[src/rtl/c432_bist_pkg.sv]
// ============================================================================
//  Module   : c432_bist_pkg
//  Brief    : Shared types and constants for the c432 BIST controller.
//  Revision : 1.0 - initial release
// ============================================================================
`default_nettype none

package c432_bist_pkg;

    localparam int PI_W  = 36;
    localparam int PO_W  = 7;
    localparam int SIG_W = 16;

    localparam int LFSR_TAP_HI = 35;
    localparam int LFSR_TAP_LO = 24;

    localparam logic [SIG_W-1:0] MISR_POLY = 16'h1021;

    typedef enum logic [2:0] {
        ST_IDLE    = 3'd0,
        ST_SEED    = 3'd1,
        ST_APPLY   = 3'd2,
        ST_CAPTURE = 3'd3,
        ST_DONE    = 3'd4
    } state_t;

    // Fibonacci step for x^36 + x^25 + 1
    function automatic logic [PI_W-1:0] lfsr_next(input logic [PI_W-1:0] v);
        return {v[PI_W-2:0], v[LFSR_TAP_HI] ^ v[LFSR_TAP_LO]};
    endfunction

endpackage

`default_nettype wire

[src/rtl/c432_bist_if.sv]
// ============================================================================
//  Module   : c432_bist_if
//  Brief    : Test-access and CUT-facing signal bundle of the c432 BIST block.
//  Revision : 1.0 - initial release
// ============================================================================
`default_nettype none

interface c432_bist_if;
    import c432_bist_pkg::*;

    logic              start;
    logic [PI_W-1:0]   cut_pi;
    logic [PO_W-1:0]   cut_po;
    logic              busy;
    logic              done;
    logic              pass;
    logic [SIG_W-1:0]  signature;
    logic [15:0]       pat_count;

    modport master (
        output start, cut_po,
        input  cut_pi, busy, done, pass, signature, pat_count
    );

    modport slave (
        input  start, cut_po,
        output cut_pi, busy, done, pass, signature, pat_count
    );

endinterface

`default_nettype wire

[src/rtl/c432_bist_misr.sv]
// ============================================================================
//  Module   : c432_bist_misr
//  Brief    : 16-bit MISR compacting the 7 c432 primary outputs.
//  Revision : 1.0 - initial release
// ============================================================================
`default_nettype none

module c432_bist_misr
    import c432_bist_pkg::*;
(
    input  wire logic              clk,
    input  wire logic              rst,
    input  wire logic              clear,
    input  wire logic              enable,
    input  wire logic [PO_W-1:0]   data,
    output logic      [SIG_W-1:0]  signature
);

    logic [SIG_W-1:0] r_sig;
    logic [SIG_W-1:0] w_next;

    always_comb begin
        w_next = {r_sig[SIG_W-2:0], 1'b0}
               ^ (r_sig[SIG_W-1] ? MISR_POLY : {SIG_W{1'b0}})
               ^ {{(SIG_W-PO_W){1'b0}}, data};
    end

    always_ff @(posedge clk) begin
        if (rst || clear) begin
            r_sig <= '0;
        end else if (enable) begin
            r_sig <= w_next;
        end
    end

    assign signature = r_sig;

endmodule

`default_nettype wire

[src/rtl/c432_bist_ctrl.sv]
// ============================================================================
//  Module   : c432_bist_ctrl
//  Brief    : LFSR pattern source, settle timer and MISR check for the c432 CUT.
//  Revision : 1.0 - initial release
// ============================================================================
`default_nettype none

module c432_bist_ctrl
    import c432_bist_pkg::*;
#(
    parameter int               N_PATTERNS    = 256,
    parameter int               SETTLE_CYCLES = 1,
    parameter logic [PI_W-1:0]  LFSR_SEED     = 36'h0_0000_0001,
    parameter logic [SIG_W-1:0] GOLDEN_SIG    = 16'h0000
)(
    input  wire logic    clk,
    input  wire logic    rst,
    c432_bist_if.slave   bus
);

    // An all-zero LFSR would lock up, so a zero seed is promoted to 1
    localparam logic [PI_W-1:0] c_seed =
        (LFSR_SEED == '0) ? {{(PI_W-1){1'b0}}, 1'b1} : LFSR_SEED;
    localparam logic [3:0]  c_settle_last = 4'(SETTLE_CYCLES - 1);
    localparam logic [15:0] c_last_pat    = 16'(N_PATTERNS - 1);

    state_t            r_state;
    logic [PI_W-1:0]   r_lfsr;
    logic [15:0]       r_pat_count;
    logic [3:0]        r_settle_cnt;

    logic              w_start_ok;
    logic              w_misr_clear;
    logic              w_misr_en;
    logic [SIG_W-1:0]  w_signature;

    assign w_start_ok   = bus.start && (r_state == ST_IDLE || r_state == ST_DONE);
    // Clearing on acceptance makes the signature read 0 already in the SEED cycle
    assign w_misr_clear = w_start_ok || (r_state == ST_SEED);
    assign w_misr_en    = (r_state == ST_CAPTURE);

    always_ff @(posedge clk) begin
        if (rst) begin
            r_state      <= ST_IDLE;
            r_lfsr       <= c_seed;
            r_pat_count  <= '0;
            r_settle_cnt <= '0;
        end else begin
            case (r_state)
                ST_IDLE, ST_DONE: begin
                    if (bus.start) begin
                        r_state      <= ST_SEED;
                        r_lfsr       <= c_seed;
                        r_pat_count  <= '0;
                        r_settle_cnt <= '0;
                    end
                end
                ST_SEED: begin
                    r_state      <= ST_APPLY;
                    r_lfsr       <= c_seed;
                    r_pat_count  <= '0;
                    r_settle_cnt <= '0;
                end
                ST_APPLY: begin
                    if (r_settle_cnt == c_settle_last) begin
                        r_settle_cnt <= '0;
                        r_state      <= ST_CAPTURE;
                    end else begin
                        r_settle_cnt <= r_settle_cnt + 4'd1;
                    end
                end
                ST_CAPTURE: begin
                    r_lfsr      <= lfsr_next(r_lfsr);
                    r_pat_count <= r_pat_count + 16'd1;
                    r_state     <= (r_pat_count == c_last_pat) ? ST_DONE : ST_APPLY;
                end
                default: begin
                    r_state <= ST_IDLE;
                end
            endcase
        end
    end

    c432_bist_misr u_misr (
        .clk       (clk),
        .rst       (rst),
        .clear     (w_misr_clear),
        .enable    (w_misr_en),
        .data      (bus.cut_po),
        .signature (w_signature)
    );

    assign bus.busy      = (r_state == ST_SEED) || (r_state == ST_APPLY) ||
                           (r_state == ST_CAPTURE);
    assign bus.done      = (r_state == ST_DONE);
    assign bus.pass      = (r_state == ST_DONE) && (w_signature == GOLDEN_SIG);
    assign bus.signature = w_signature;
    assign bus.pat_count = r_pat_count;
    // Only drive the CUT while a pattern is live
    assign bus.cut_pi    = (r_state == ST_APPLY || r_state == ST_CAPTURE) ? r_lfsr : '0;

endmodule

`default_nettype wire

[src/flat_wrapper.sv]
// flat-port wrapper written by rule: the top's interface ports become plain ports
module c432_bist_ctrl_flat import c432_bist_pkg::*;
#(
    parameter int               N_PATTERNS    = 256,
    parameter int               SETTLE_CYCLES = 1,
    parameter logic [PI_W-1:0]  LFSR_SEED     = 36'h0_0000_0001,
    parameter logic [SIG_W-1:0] GOLDEN_SIG    = 16'h0000
)
  (clk, rst, bus_start, bus_cut_po, bus_cut_pi, bus_busy, bus_done, bus_pass, bus_signature, bus_pat_count);
  c432_bist_if bus_i ();
  input  wire logic clk;
  input  wire logic rst;
  input wire logic [$bits(bus_i.start)-1:0] bus_start;
  input wire logic [$bits(bus_i.cut_po)-1:0] bus_cut_po;
  output wire logic [$bits(bus_i.cut_pi)-1:0] bus_cut_pi;
  output wire logic [$bits(bus_i.busy)-1:0] bus_busy;
  output wire logic [$bits(bus_i.done)-1:0] bus_done;
  output wire logic [$bits(bus_i.pass)-1:0] bus_pass;
  output wire logic [$bits(bus_i.signature)-1:0] bus_signature;
  output wire logic [$bits(bus_i.pat_count)-1:0] bus_pat_count;
  assign bus_i.start = bus_start;
  assign bus_i.cut_po = bus_cut_po;
  assign bus_cut_pi = bus_i.cut_pi;
  assign bus_busy = bus_i.busy;
  assign bus_done = bus_i.done;
  assign bus_pass = bus_i.pass;
  assign bus_signature = bus_i.signature;
  assign bus_pat_count = bus_i.pat_count;
  c432_bist_ctrl #(.N_PATTERNS(N_PATTERNS), .SETTLE_CYCLES(SETTLE_CYCLES), .LFSR_SEED(LFSR_SEED), .GOLDEN_SIG(GOLDEN_SIG)) u_core (.clk(clk), .rst(rst), .bus(bus_i));
endmodule
[config.mk]
export PLATFORM = asap7
export DESIGN_NAME = c432_bist_ctrl_flat
export DESIGN_NICKNAME = d
export VERILOG_FILES = /design/src/rtl/c432_bist_pkg.sv /design/src/rtl/c432_bist_if.sv /design/src/rtl/c432_bist_misr.sv /design/src/rtl/c432_bist_ctrl.sv /design/src/flat_wrapper.sv
export SDC_FILE = /design/constraint.sdc
export NUM_CORES = 1
export LEC_CHECK = 0
export BUFFER_PORTS_ARGS = -buffer_cell BUFx2_ASAP7_75t_R
export CAP_MARGIN = 20
export CORE_AREA = 1 1 9.9 13.6
export CORNER = TC
export CTS_BUF_LIST = BUFx16f_ASAP7_75t_R
export CTS_CLUSTER_DIAMETER = 8
export DETAILED_ROUTE_END_ITERATION = 8
export DIE_AREA = 0 0 10.9 14.6
export GPL_TIMING_DRIVEN = 1
export PLACE_DENSITY = 0.73
export SLEW_MARGIN = 30
export SYNTH_ARGS = -nofsm -noshare
export SYNTH_HDL_FRONTEND = slang
export SYNTH_HIERARCHICAL = 1
export SYNTH_MINIMUM_KEEP_SIZE = 0
export SYNTH_SLANG_ARGS = --single-unit
[constraint.sdc]
# times in ps, capacitances in fF
create_clock -name clk -period 420 [get_ports clk]
set_input_delay 63 -clock clk [delete_from_list [all_inputs] [get_ports clk]]
set_output_delay 63 -clock clk [all_outputs]
set_load 0.5 [all_outputs]
* After elaboration in Yosys (flattened, before gate mapping) *
Cells that the tools add are included.

storage, ports and cells
  bits in registers = 75
  input bits = 10
  output and inout port bits = 71
  logic and storage cells = 47

cells by class
  reduce and logical (&&, ||, !) cells = 17
  add/sub/neg operators = 2
  equality and inequality tests = 7
  bitwise operators = 3
  multiplexer cells = 13

operator list
  kind                     count
  $pmux W36 S3             1
  $mux W36                 2
  $pmux W16 S3             1
  $add A16 B1 Y16 const B  1
  $eq A16 B8 Y1 const B    1
  $logic_not A16 Y1        1
  $mux W16                 1
  $xor A16 B16 Y16         1
  $xor A16 B7 Y16          1
  $mux W13                 1
  $pmux W3 S4              1
  $pmux W4 S3              1
  $mux W3                  3
  $mux W4                  2
  $eq A3 B2 Y1 const B     2
  $logic_or A1 B1 Y1       6
  $reduce_and A2 Y1        3
  $reduce_bool A3 Y1       2
  $add A4 B1 Y4 const B    1
  $logic_not A4 Y1         1
  $eq A3 B1 Y1 const B     1
  $eq A3 B3 Y1 const B     1
  $logic_not A3 Y1         1
  $logic_and A1 B1 Y1      2
  other kinds (4)          4

* Logic depth before layout (Yosys ltp) *
Gate-level depths: netlist (run 1).

  depth in word-level cells = 5
  mapped depth = 8
  depth with buffers taken out = 6

* Modules after synthesis *
The synthesis (run 1) kept the hierarchy.

modules (own cells, without submodules)
  module          times used  cells an instance  sequential area each (um2)  area each (um2)
  c432_bist_ctrl  1           318                17.204                      42.399
  c432_bist_misr  1           89                 4.666                       11.460

* Worst setup path before layout (run 1) *
OpenSTA, ideal clock, no wires.

  path type = register -> register
  start = register u_core.r_pat_count[0], in the netlist u_core/bus.pat_count[0]
  end = register u_core.r_pat_count[14], in the netlist u_core/bus.pat_count[14]
  setup slack = 157.1 ps
  clock period less this slack = 262.9 ps
  setup time = 20.2 ps
  cell stages (with the launch flop) = 7
  required time = 399.8 ps
  buffers on the path = 1
  arrival = 242.7 ps
  path through = DFFHQNx1 OR4x1 OR2x2 BUFx6f OR4x1 NAND2x1 AND3x2

on the way
  longest elaborated chain between the ends = 2

RTL lines
  what                    RTL line              text
  from (decl)             c432_bist_ctrl.sv:29  logic [15:0] r_pat_count;
  from (signal assigned)  c432_bist_ctrl.sv:74  r_pat_count <= r_pat_count + 16'd1;
  $add A16 B1 Y16         c432_bist_ctrl.sv:74
  $pmux W16 S3            c432_bist_ctrl.sv:49  case (r_state)

Every way passes these cells.
A chain may end at the register's enable or synchronous reset.

* Worst setup path in the final report (run 1) *
  start = register u_core.r_state[1]
  end = output bus_cut_pi[5]

on the way
  longest elaborated chain between the ends = 3
  elaborated cells on any way between the ends = 4
  classes of those cells = eq/ne (2); mux (1); reduce/logical (1)

RTL lines
  what                    RTL line               text
  from (decl)             c432_bist_ctrl.sv:27   state_t r_state;
  from (signal assigned)  c432_bist_ctrl.sv:75   r_state <= (r_pat_count == c_last_pat) ? ST_DONE : ST_APPLY;
  $eq A3 B2 Y1            c432_bist_ctrl.sv:100  assign bus.cut_pi = (r_state == ST_APPLY || r_state == ST_CAPTURE) ? r_lfsr : '0;
  $logic_or A1 B1 Y1 (*)  c432_bist_ctrl.sv:100
  $mux W36 (*)            c432_bist_ctrl.sv:100
  to (decl)               flat_wrapper.sv:15     output wire logic [$bits(bus_i.cut_pi)-1:0] bus_cut_pi;

Mark *: on every way between the ends. The rest lies on a longest branch, timed or not.

==> impl_metrics.json, run 1 <==
{
  "cap_violations": 0,
  "critical-path-top-delay-family": "buffers and inverters",
  "grt_max_degree": 39,
  "firstDrtPassIters": 3,
  "final_nets": 475,
  "grt_util_all_layers": 0.0750,
  "antenna_left": 0,
  "fmax_ghz": 2.83,
  "place_congestion": 0.540,
  "arrival_ps": 291,
  "slowest_stage": "DFFHQNx1",
  "cts_hold_buf": 0,
  "ctsLongestPathBuffers": 2,
  "crit_fanout": 36,
  "yosys.cell_types.count": 31,
  "rows": 46,
  "finalSetupViolations": 0,
  "ys_warn_count": 34,
  "dpl.hpwl_um": 695,
  "p_leak_nw": 61.6,
  "synth.yosys.seq_area_share": 0.406,
  "die_area_um2": 159,
  "start_util": 0.490,
  "outcome": "finished clean",
  "p_sw_w": 0.000134,
  "ff_latch_area_um2": 21.9,
  "timing.final.hold_violations": 0,
  "ys_seq_elements": 75,
  "setup_slack_ps": 66.4,
  "power_frac_clock": 0.507,
  "dr_wl_m4_um": 65,
  "finalClockSkew_ps": 3.91,
  "num_vias": 3529,
  "die_h_um": 14.6,
  "cts_tree": "done",
  "drive_above_1_share": 0.391,
  "cp_cell_sequence": "INVx1, NAND2x1, BUFx3, NOR2x1, BUFx2",
  "n_fill_cell": 602,
  "pin_count": 81,
  "route.detailed.drc": 0,
  "postRouteWirelength_um": 946,
  "fin_crit_sh": 0.842,
  "grt_pass1_wl_um": 1570,
  "critPathBufInv": 3,
  "tightest_slew_ps": 195,
  "reg2reg_slack_ps": 107,
  "syn_to_final_growth_pct": 17.6,
  "required_ps": 357,
  "internal_power_w": 0.000401,
  "syn-num-nets": 417,
  "coreArea_um2": 110,
  "finalMaxSlewViolations": 0,
  "clockRootBuffer": "BUFx16f",
  "path_clk_slew_ps": 11,
  "routedWlPerCell_um": 1.68,
  "die_w_um": 10.9,
  "p_sw_frac": 0.251,
  "pwr-share-comb": 0.083,
  "setup_tns_ps": 0,
  "synthCells": 407,
  "cts.sinks": 75,
  "cts_setup_buffers": 0,
  "htree_num_levels": 3,
  "p_seq_frac": 0.410,
  "vias_per_cell": 6.28,
  "avgSynthCellArea_um2": 0.132,
  "slew_headroom": 0.390,
  "first_global_vias": 3407,
  "n_antenna_cell": 0,
  "drtIter0Drc": 101,
  "cts_resized": 0,
  "worstHoldPathType": "primary input to register",
  "cp-start-kind": "register",
  "max_stage_delay_ps": 74,
  "drt-m2-wl_um": 370,
  "min_period_ps": 354,
  "cts_made_buffers": 9,
  "powerDensity_nw_per_um2": 8460,
  "end_kind": "primary output",
  "total_power_w": 0.000535,
  "dr_wl_m3_um": 470,
  "final_cell_mix": "BUFx2, DFFHQNx1, AND2x2",
  "final_common_cell": "BUFx2",
  "clk_latency_ps": 48,
  "peakVddDrop_uv": 3160,
  "pre_cts_slack_ps": 116,
  "grt_overflow": 0,
  "multi_input_area_um2": 27.1,
  "rsz0062_at_grt": "false",
  "syn_area_um2": 53.9,
  "portBuffers": 80,
  "path_class": "register to primary output"
}
[cells by family (layout without fill, tap and decap cells)]
family | count (synthesis) | count (layout) | synth area share
flip-flops | 75 | 75 | 0.406
AND/OR/NAND/NOR | 166 | 166 | 0.280
buffers and inverters | 76 | 139 | 0.0901
AO/OA/AOI/OAI | 75 | 75 | 0.178
XOR/XNOR | 15 | 15 | 0.0466
[per-layer routing]
layer | up-vias | share of wire | track usage
M1 | 1463 | - | -
M6 | 0 | 0 | 0
M4 | 46 | 0.069 | 0.0264
M5 | 0 | 0.042 | 0.0347
M2 | 1865 | 0.39 | 0.158
M3 | 155 | 0.50 | 0.147
M7 | - | 0 | 0
[flip-flops by register name (all words and copies together) (netlist names)]
register	flops
u_core/bus.pat_count	16
u_core/r_lfsr	36
u_core/r_settle_cnt	4
u_core/r_state	3
u_core/u_misr/signature	16
[area by class of cell]
type	instances	share of cell area
timing repair buffer	83	0.0962
clock inverter	6	0.00875
sequential	75	0.345
multi-input combinational	256	0.429
clock buffer	10	0.0507
tap	92	0.0424
inverter	40	0.0279
[cells in the mapped netlist]
master,number,area (um2)
XNOR2x2,3,0.481
OA211x2,17,1.98
BUFx2,26,1.90
BUFx3,3,0.262
AO21x1,8,0.700
INVx2,1,0.0583
XOR2x1,2,0.350
AO22x1,1,0.131
BUFx6f,4,0.583
OAI22x1,35,5.10
XOR2x2,5,0.802
NOR2x1,40,3.50
OR4x1,15,1.53
OR3x1,16,1.40
OAI21x1,2,0.233
AND3x1,7,0.612
NAND2x1,27,2.36
AOI221x1,1,0.204
AOI21x1,6,0.700
AND2x2,46,4.02
OR2x2,1,0.0875
NOR2x2,1,0.146
XNOR2x1,5,0.875
DFFHQNx1,75,21.9
BUFx4f,3,0.350
OR3x2,1,0.102
INVx1,39,1.71
OR5x1,5,0.583
OA21x2,5,0.510
AND4x1,3,0.306
AND3x2,4,0.408
[metrics by stage]
stage / instances / hold slack, ps / utilization / cell area (um2)
6_report: 562 / 44.4 / 0.576 / 63.3
5_1_grt: 562 / 46.1 / 0.576 / 63.3
4_1_cts: 562 / 44.4 / 0.576 / 63.3
3_5_place_dp: 546 / 69.5 / 0.541 / 59.6
3_3_place_gp: 546 / 66.7 / 0.541 / 59.6
2_1_floorplan: 407 / 63.7 / - / 53.9
[worst paths after layout]
| check | start | end | depth (start not counted) |
|---|---|---|---|
| worst max-delay path | u_core/r_state[1] | bus_cut_pi[5] | 5 |
| worst min-delay path | rst | u_core/r_settle_cnt[2] | 2 |
| worst max register to register | u_core/r_state[2] | u_core/bus.pat_count[3] | 5 |
| worst min register to register | u_core/r_settle_cnt[3] | u_core/r_settle_cnt[3] | 1 |
[power by group through the flow]
| stage | clock, W | combinational, W | sequential (W) |
|---|---|---|---|
| after CTS | 0.000273 | 0.0000449 | 0.000220 |
| final | 0.000271 | 0.0000445 | 0.000219 |
| after floorplan | 0 | 0.0000437 | 0.000224 |
| after detailed placement | 0 | 0.0000448 | 0.000225 |
| after global placement | 0 | 0.0000444 | 0.000225 |
| after global routing | 0.000279 | 0.0000472 | 0.000219 |
Note: power is estimated with default switching activity, not from simulation.
==> inputs of run 2 (changes only) <==
- clock period: 420 -> 340 ps (I/O delays scaled with it)
==> run 2 against run 1 <==
Highest routed layer unchanged. Worst setup slack worse by 31 ps. Critical path type unchanged. Utilization up 0.38 points. Sequential cell count unchanged. First-iteration DRC count up 16%. Critical path depth unchanged. Hold slack worse by 11 ps.
==> impl_metrics.json, run 2 (synthesized netlist as in run 1, its figures left out) <==
{
  "firstDrtPassIters": 2,
  "ctsLongestPathBuffers": 2,
  "start_util": 0.490,
  "first_global_vias": 3547,
  "arrival_ps": 254,
  "num_vias": 3604,
  "cap_violations": 0,
  "cts_made_buffers": 9,
  "cts_tree": "done",
  "rows": 46,
  "grt_overflow": 0,
  "dp_cells": 550,
  "tightest_slew_ps": 166,
  "outcome": "finished clean",
  "largest_register_ffs": 36,
  "end_kind": "primary output",
  "rsz0062_at_grt": "false",
  "fmax_ghz": 3.28,
  "cts.sinks": 75,
  "cts_resized": 0,
  "path_class": "register to primary output",
  "routedWlPerCell_um": 1.67,
  "htree_num_levels": 3,
  "place_congestion": 0.548,
  "p_leak_nw": 62.4,
  "postRouteWirelength_um": 948,
  "portBuffers": 80,
  "crit_fanout": 36,
  "slowest_stage": "DFFHQNx1",
  "slew_headroom": 0.482,
  "grt_max_degree": 39,
  "dpl.hpwl_um": 704,
  "finalSetupViolations": 0,
  "cts_setup_buffers": 0,
  "total_power_w": 0.000656,
  "path_clk_slew_ps": 11,
  "largest_register": "u_core/r_lfsr",
  "final_cell_mix": "BUFx2, DFFHQNx1, AND2x2",
  "required_ps": 289,
  "dr_wl_m3_um": 476,
  "cp-start-kind": "register",
  "setup_tns_ps": 0,
  "clockRootBuffer": "BUFx16f",
  "finalMaxSlewViolations": 0,
  "route.detailed.drc": 0,
  "die_area_um2": 159,
  "n_antenna_cell": 0,
  "worstHoldPathType": "primary input to register",
  "critical-path-top-delay-family": "buffers and inverters",
  "grt_util_all_layers": 0.0745,
  "grt_pass1_wl_um": 1570,
  "fin_crit_sh": 0.896,
  "dr_wl_m4_um": 76,
  "final_nets": 479,
  "cts_hold_buf": 0,
  "critPathBufInv": 3,
  "layoutNonFillerInstCount": 566,
  "min_period_ps": 305,
  "die_h_um": 14.6,
  "powerDensity_nw_per_um2": 10300,
  "cp_cell_sequence": "INVx1, NAND2x1, BUFx6f, NOR2x1, BUFx2",
  "die_w_um": 10.9,
  "max_stage_delay_ps": 73,
  "finalClockSkew_ps": 3.37,
  "vias_per_cell": 6.37,
  "syn_to_final_growth_pct": 18.4,
  "drt-m2-wl_um": 360,
  "drtIter0Drc": 117,
  "clk_latency_ps": 47,
  "coreArea_um2": 110,
  "timing.final.hold_violations": 0,
  "peakVddDrop_uv": 4010,
  "final_common_cell": "BUFx2",
  "drive_above_1_share": 0.397,
  "antenna_left": 0,
  "pin_count": 81
}
run 2: changes by cell type in the layout (fill, tap and decap cells not counted):
| cell | delta |
|---|---|
| BUFx6f | +3 |
| INVx2 | +3 |
| INVx3 | -2 |
| BUFx3 | +1 |
| INVx6 | -2 |
| INVx5 | +1 |
run 2: worst paths after layout:
check	start	to	slack, ps	cells past startpoint
setup / recovery	u_core/r_state[1]	bus_cut_pi[31]	35	5
hold / removal	rst	u_core/r_settle_cnt[2]	33	2
setup reg to reg	u_core/r_state[1]	u_core/bus.pat_count[12]	68	5
hold reg to reg	u_core/r_settle_cnt[3]	u_core/r_settle_cnt[3]	68	1
run 2: per-layer routing:
metal | GRT usage | part of all wire | vias up
M2 | 0.150 | 0.38 | 1915
M5 | 0.0264 | 0.036 | 0
M6 | 0 | 0 | 0
M4 | 0.0329 | 0.080 | 46
M7 | 0 | 0 | -
M3 | 0.153 | 0.50 | 173
M1 | - | - | 1470
run 2: stage by stage:
step	area (um2)	util	hold slack, ps	worst slack (ps)
global placement	60.1	0.546	66.4	70.7
CTS	63.7	0.580	31.8	37.1
global route	63.7	0.580	32.9	25.6
detailed placement	60.1	0.546	66.5	66.6
floorplan	53.9	-	63.7	77.1
finish	63.7	0.580	33.0	35.5
run 2: power by group:
group / total [W] / switching, W / leakage [nW] / internal, W
Sequential: 0.000271 / 0.00000307 / 16.4 / 0.000268
Combinational: 0.0000588 / 0.0000392 / 40.4 / 0.0000195
Clock: 0.000326 / 0.000118 / 5.60 / 0.000208
run 2: layout make-up:
class,count,area (um2)
fill,557,46.2
clock buffer,10,3.21
multi-input combinational,256,27.1
timing repair buffer,87,6.62
clock inverter,6,0.452
tap,92,2.68
sequential,75,21.9
inverter,40,1.76
==> inputs of run 3 (changes only) <==
- BUFFER_PORTS_ARGS: -buffer_cell BUFx2_ASAP7_75t_R -> unset
- DONT_BUFFER_PORTS: unset -> 1
- PLACE_DENSITY: 0.73 -> 0.67
- clock period: 340 -> 370 ps (I/O delays scaled with it)
==> run 3 against run 2 <==
Clock power decreased by 4%. First-iteration DRC count decreased by 7.7%. Die area unchanged. Non-clock buffer count down 83. Clock-buffer cell count did not move. Utilization fell by 5.0 points. Sequential power shrank 8.1%. Largest power group unchanged. Final cell count is 15% lower. Cell area decreased by 8.6%. Via count fell by 10%.
==> impl_metrics.json, run 3 (synthesized netlist as in run 1, its figures left out) <==
{
  "cts_setup_buffers": 0,
  "powerDensity_nw_per_um2": 10500,
  "largest_register_ffs": 36,
  "setup_tns_ps": 0,
  "largest_register": "u_core/r_lfsr",
  "tightest_slew_ps": 153,
  "cts_made_buffers": 9,
  "m4_usage": 0.0311,
  "vias_per_cell": 6.71,
  "antenna_left": 0,
  "crit_fanout": 38,
  "ctsLongestPathBuffers": 2,
  "gr-max-usage-layer": "M3",
  "n_fill_cell": 581,
  "portBuffers": 0,
  "syn_to_final_growth_pct": 8.15,
  "end_kind": "register",
  "rsz0062_at_grt": "false",
  "routedWlPerCell_um": 1.93,
  "grt_util_all_layers": 0.0739,
  "p_seq_frac": 0.408,
  "drtIter0Drc": 108,
  "path_clk_slew_ps": 11,
  "clk_latency_ps": 47,
  "p_sw_w": 0.000155,
  "required_ps": 405,
  "finalSetupViolations": 0,
  "p_sw_frac": 0.254,
  "cts_hold_buf": 0,
  "cts_tree": "done",
  "start_util": 0.490,
  "reg2reg_slack_ps": 68,
  "die_area_um2": 159,
  "reg2reg_depth": 5,
  "rows": 46,
  "internal_power_w": 0.000456,
  "num_vias": 3241,
  "use_m2": 0.145,
  "htree_num_levels": 3,
  "route.detailed.drc": 0,
  "postRouteWirelength_um": 932,
  "multi_input_area_um2": 27.1,
  "peakVddDrop_uv": 2800,
  "slew_headroom": 0.523,
  "timing.final.hold_violations": 0,
  "cts_resized": 0,
  "p_leak_nw": 52.4,
  "grt_max_degree": 41,
  "cap_violations": 0,
  "pwr-share-comb": 0.078,
  "min_period_ps": 302,
  "n_antenna_cell": 0,
  "outcome": "finished clean",
  "firstDrtPassIters": 4,
  "final_nets": 396,
  "drive_above_1_share": 0.269,
  "hold_ws_ps": 3.44,
  "ff_latch_area_um2": 21.9,
  "pin_count": 81,
  "fin_crit_sh": 0.817,
  "finalMaxSlewViolations": 0,
  "arrival_ps": 338,
  "use_m3": 0.151,
  "grt_overflow": 0,
  "die_w_um": 10.9,
  "fmax_ghz": 3.31,
  "power_frac_clock": 0.514,
  "path_class": "register to register",
  "timing.rr.start": "u_core/r_state[2]",
  "crit_path_end": "u_core/bus.pat_count[10]",
  "cts.sinks": 75,
  "r2r_end": "u_core/bus.pat_count[10]",
  "first_global_vias": 3203,
  "final_cell_mix": "DFFHQNx1, AND2x2, NOR2x1",
  "final_common_cell": "DFFHQNx1",
  "worstHoldPathType": "primary input to register",
  "dpl.hpwl_um": 662,
  "clockRootBuffer": "BUFx16f",
  "grt_pass1_wl_um": 1520,
  "coreArea_um2": 110,
  "die_h_um": 14.6,
  "place_congestion": 0.544,
  "finalClockSkew_ps": 4.18,
  "cp-start-kind": "register",
  "startpoint": "u_core/r_state[2]"
}
[run 3: power groups by stage]
stage	combinational [W]	sequential (W)	clock (W)
final	0.0000479	0.000249	0.000314
after global routing	0.0000506	0.000249	0.000325
after CTS	0.0000484	0.000249	0.000317
after detailed placement	0.0000484	0.000255	0
after global placement	0.0000481	0.000255	0
after floorplan	0.0000496	0.000254	0
[run 3: worst min-delay path by stage]
stage | from | end | slack (ps) | cells past startpoint
2_1_floorplan | u_core/r_settle_cnt[3] | u_core/r_settle_cnt[3] | 64 | 1
4_1_cts | rst | u_core/r_state[2] | 1 | 1
5_1_grt | rst | u_core/r_state[2] | 2 | 1
3_5_place_dp | rst | u_core/r_state[2] | 53 | 1
6_report | rst | u_core/r_state[2] | 3 | 1
3_3_place_gp | rst | u_core/r_settle_cnt[2] | 53 | 1
[run 3: stage by stage]
| step | cell area (um2) | utilization | total power (W) | instances | worst slack [ps] |
|---|---|---|---|---|---|
| 2_1_floorplan | 53.9 | - | 0.000304 | 407 | 107 |
| 3_3_place_gp | 54.0 | 0.491 | 0.000303 | 467 | 76.0 |
| 3_5_place_dp | 54.0 | 0.491 | 0.000303 | 467 | 70.5 |
| 4_1_cts | 58.2 | 0.530 | 0.000614 | 483 | 71.6 |
| 5_1_grt | 58.2 | 0.530 | 0.000624 | 483 | 59.0 |
| 6_report | 58.2 | 0.530 | 0.000611 | 483 | 67.5 |
[run 3: metal layers]
metal / wire length (um) / vias up
M4: 68 / 48
M3: 469 / 145
M2: 350 / 1744
M1: - / 1304
M7: 0 / -
M5: 44 / 0
M6: 0 / 0
[run 3: final cells by class]
cell class                 count  share of cell area
multi-input combinational    256               0.466
sequential                    75               0.375
clock buffer                  10              0.0551
tap                           92              0.0461
inverter                      40              0.0303
clock inverter                 6              0.0180
timing repair buffer           4             0.00901
[run 3: critical path, stage by stage (launching register included)]
cell and delay (ps):
DFFHQNx1 84, INVx1 23, OR3x1 39, INVx2 68
OA21x2 41, OA211x2 25
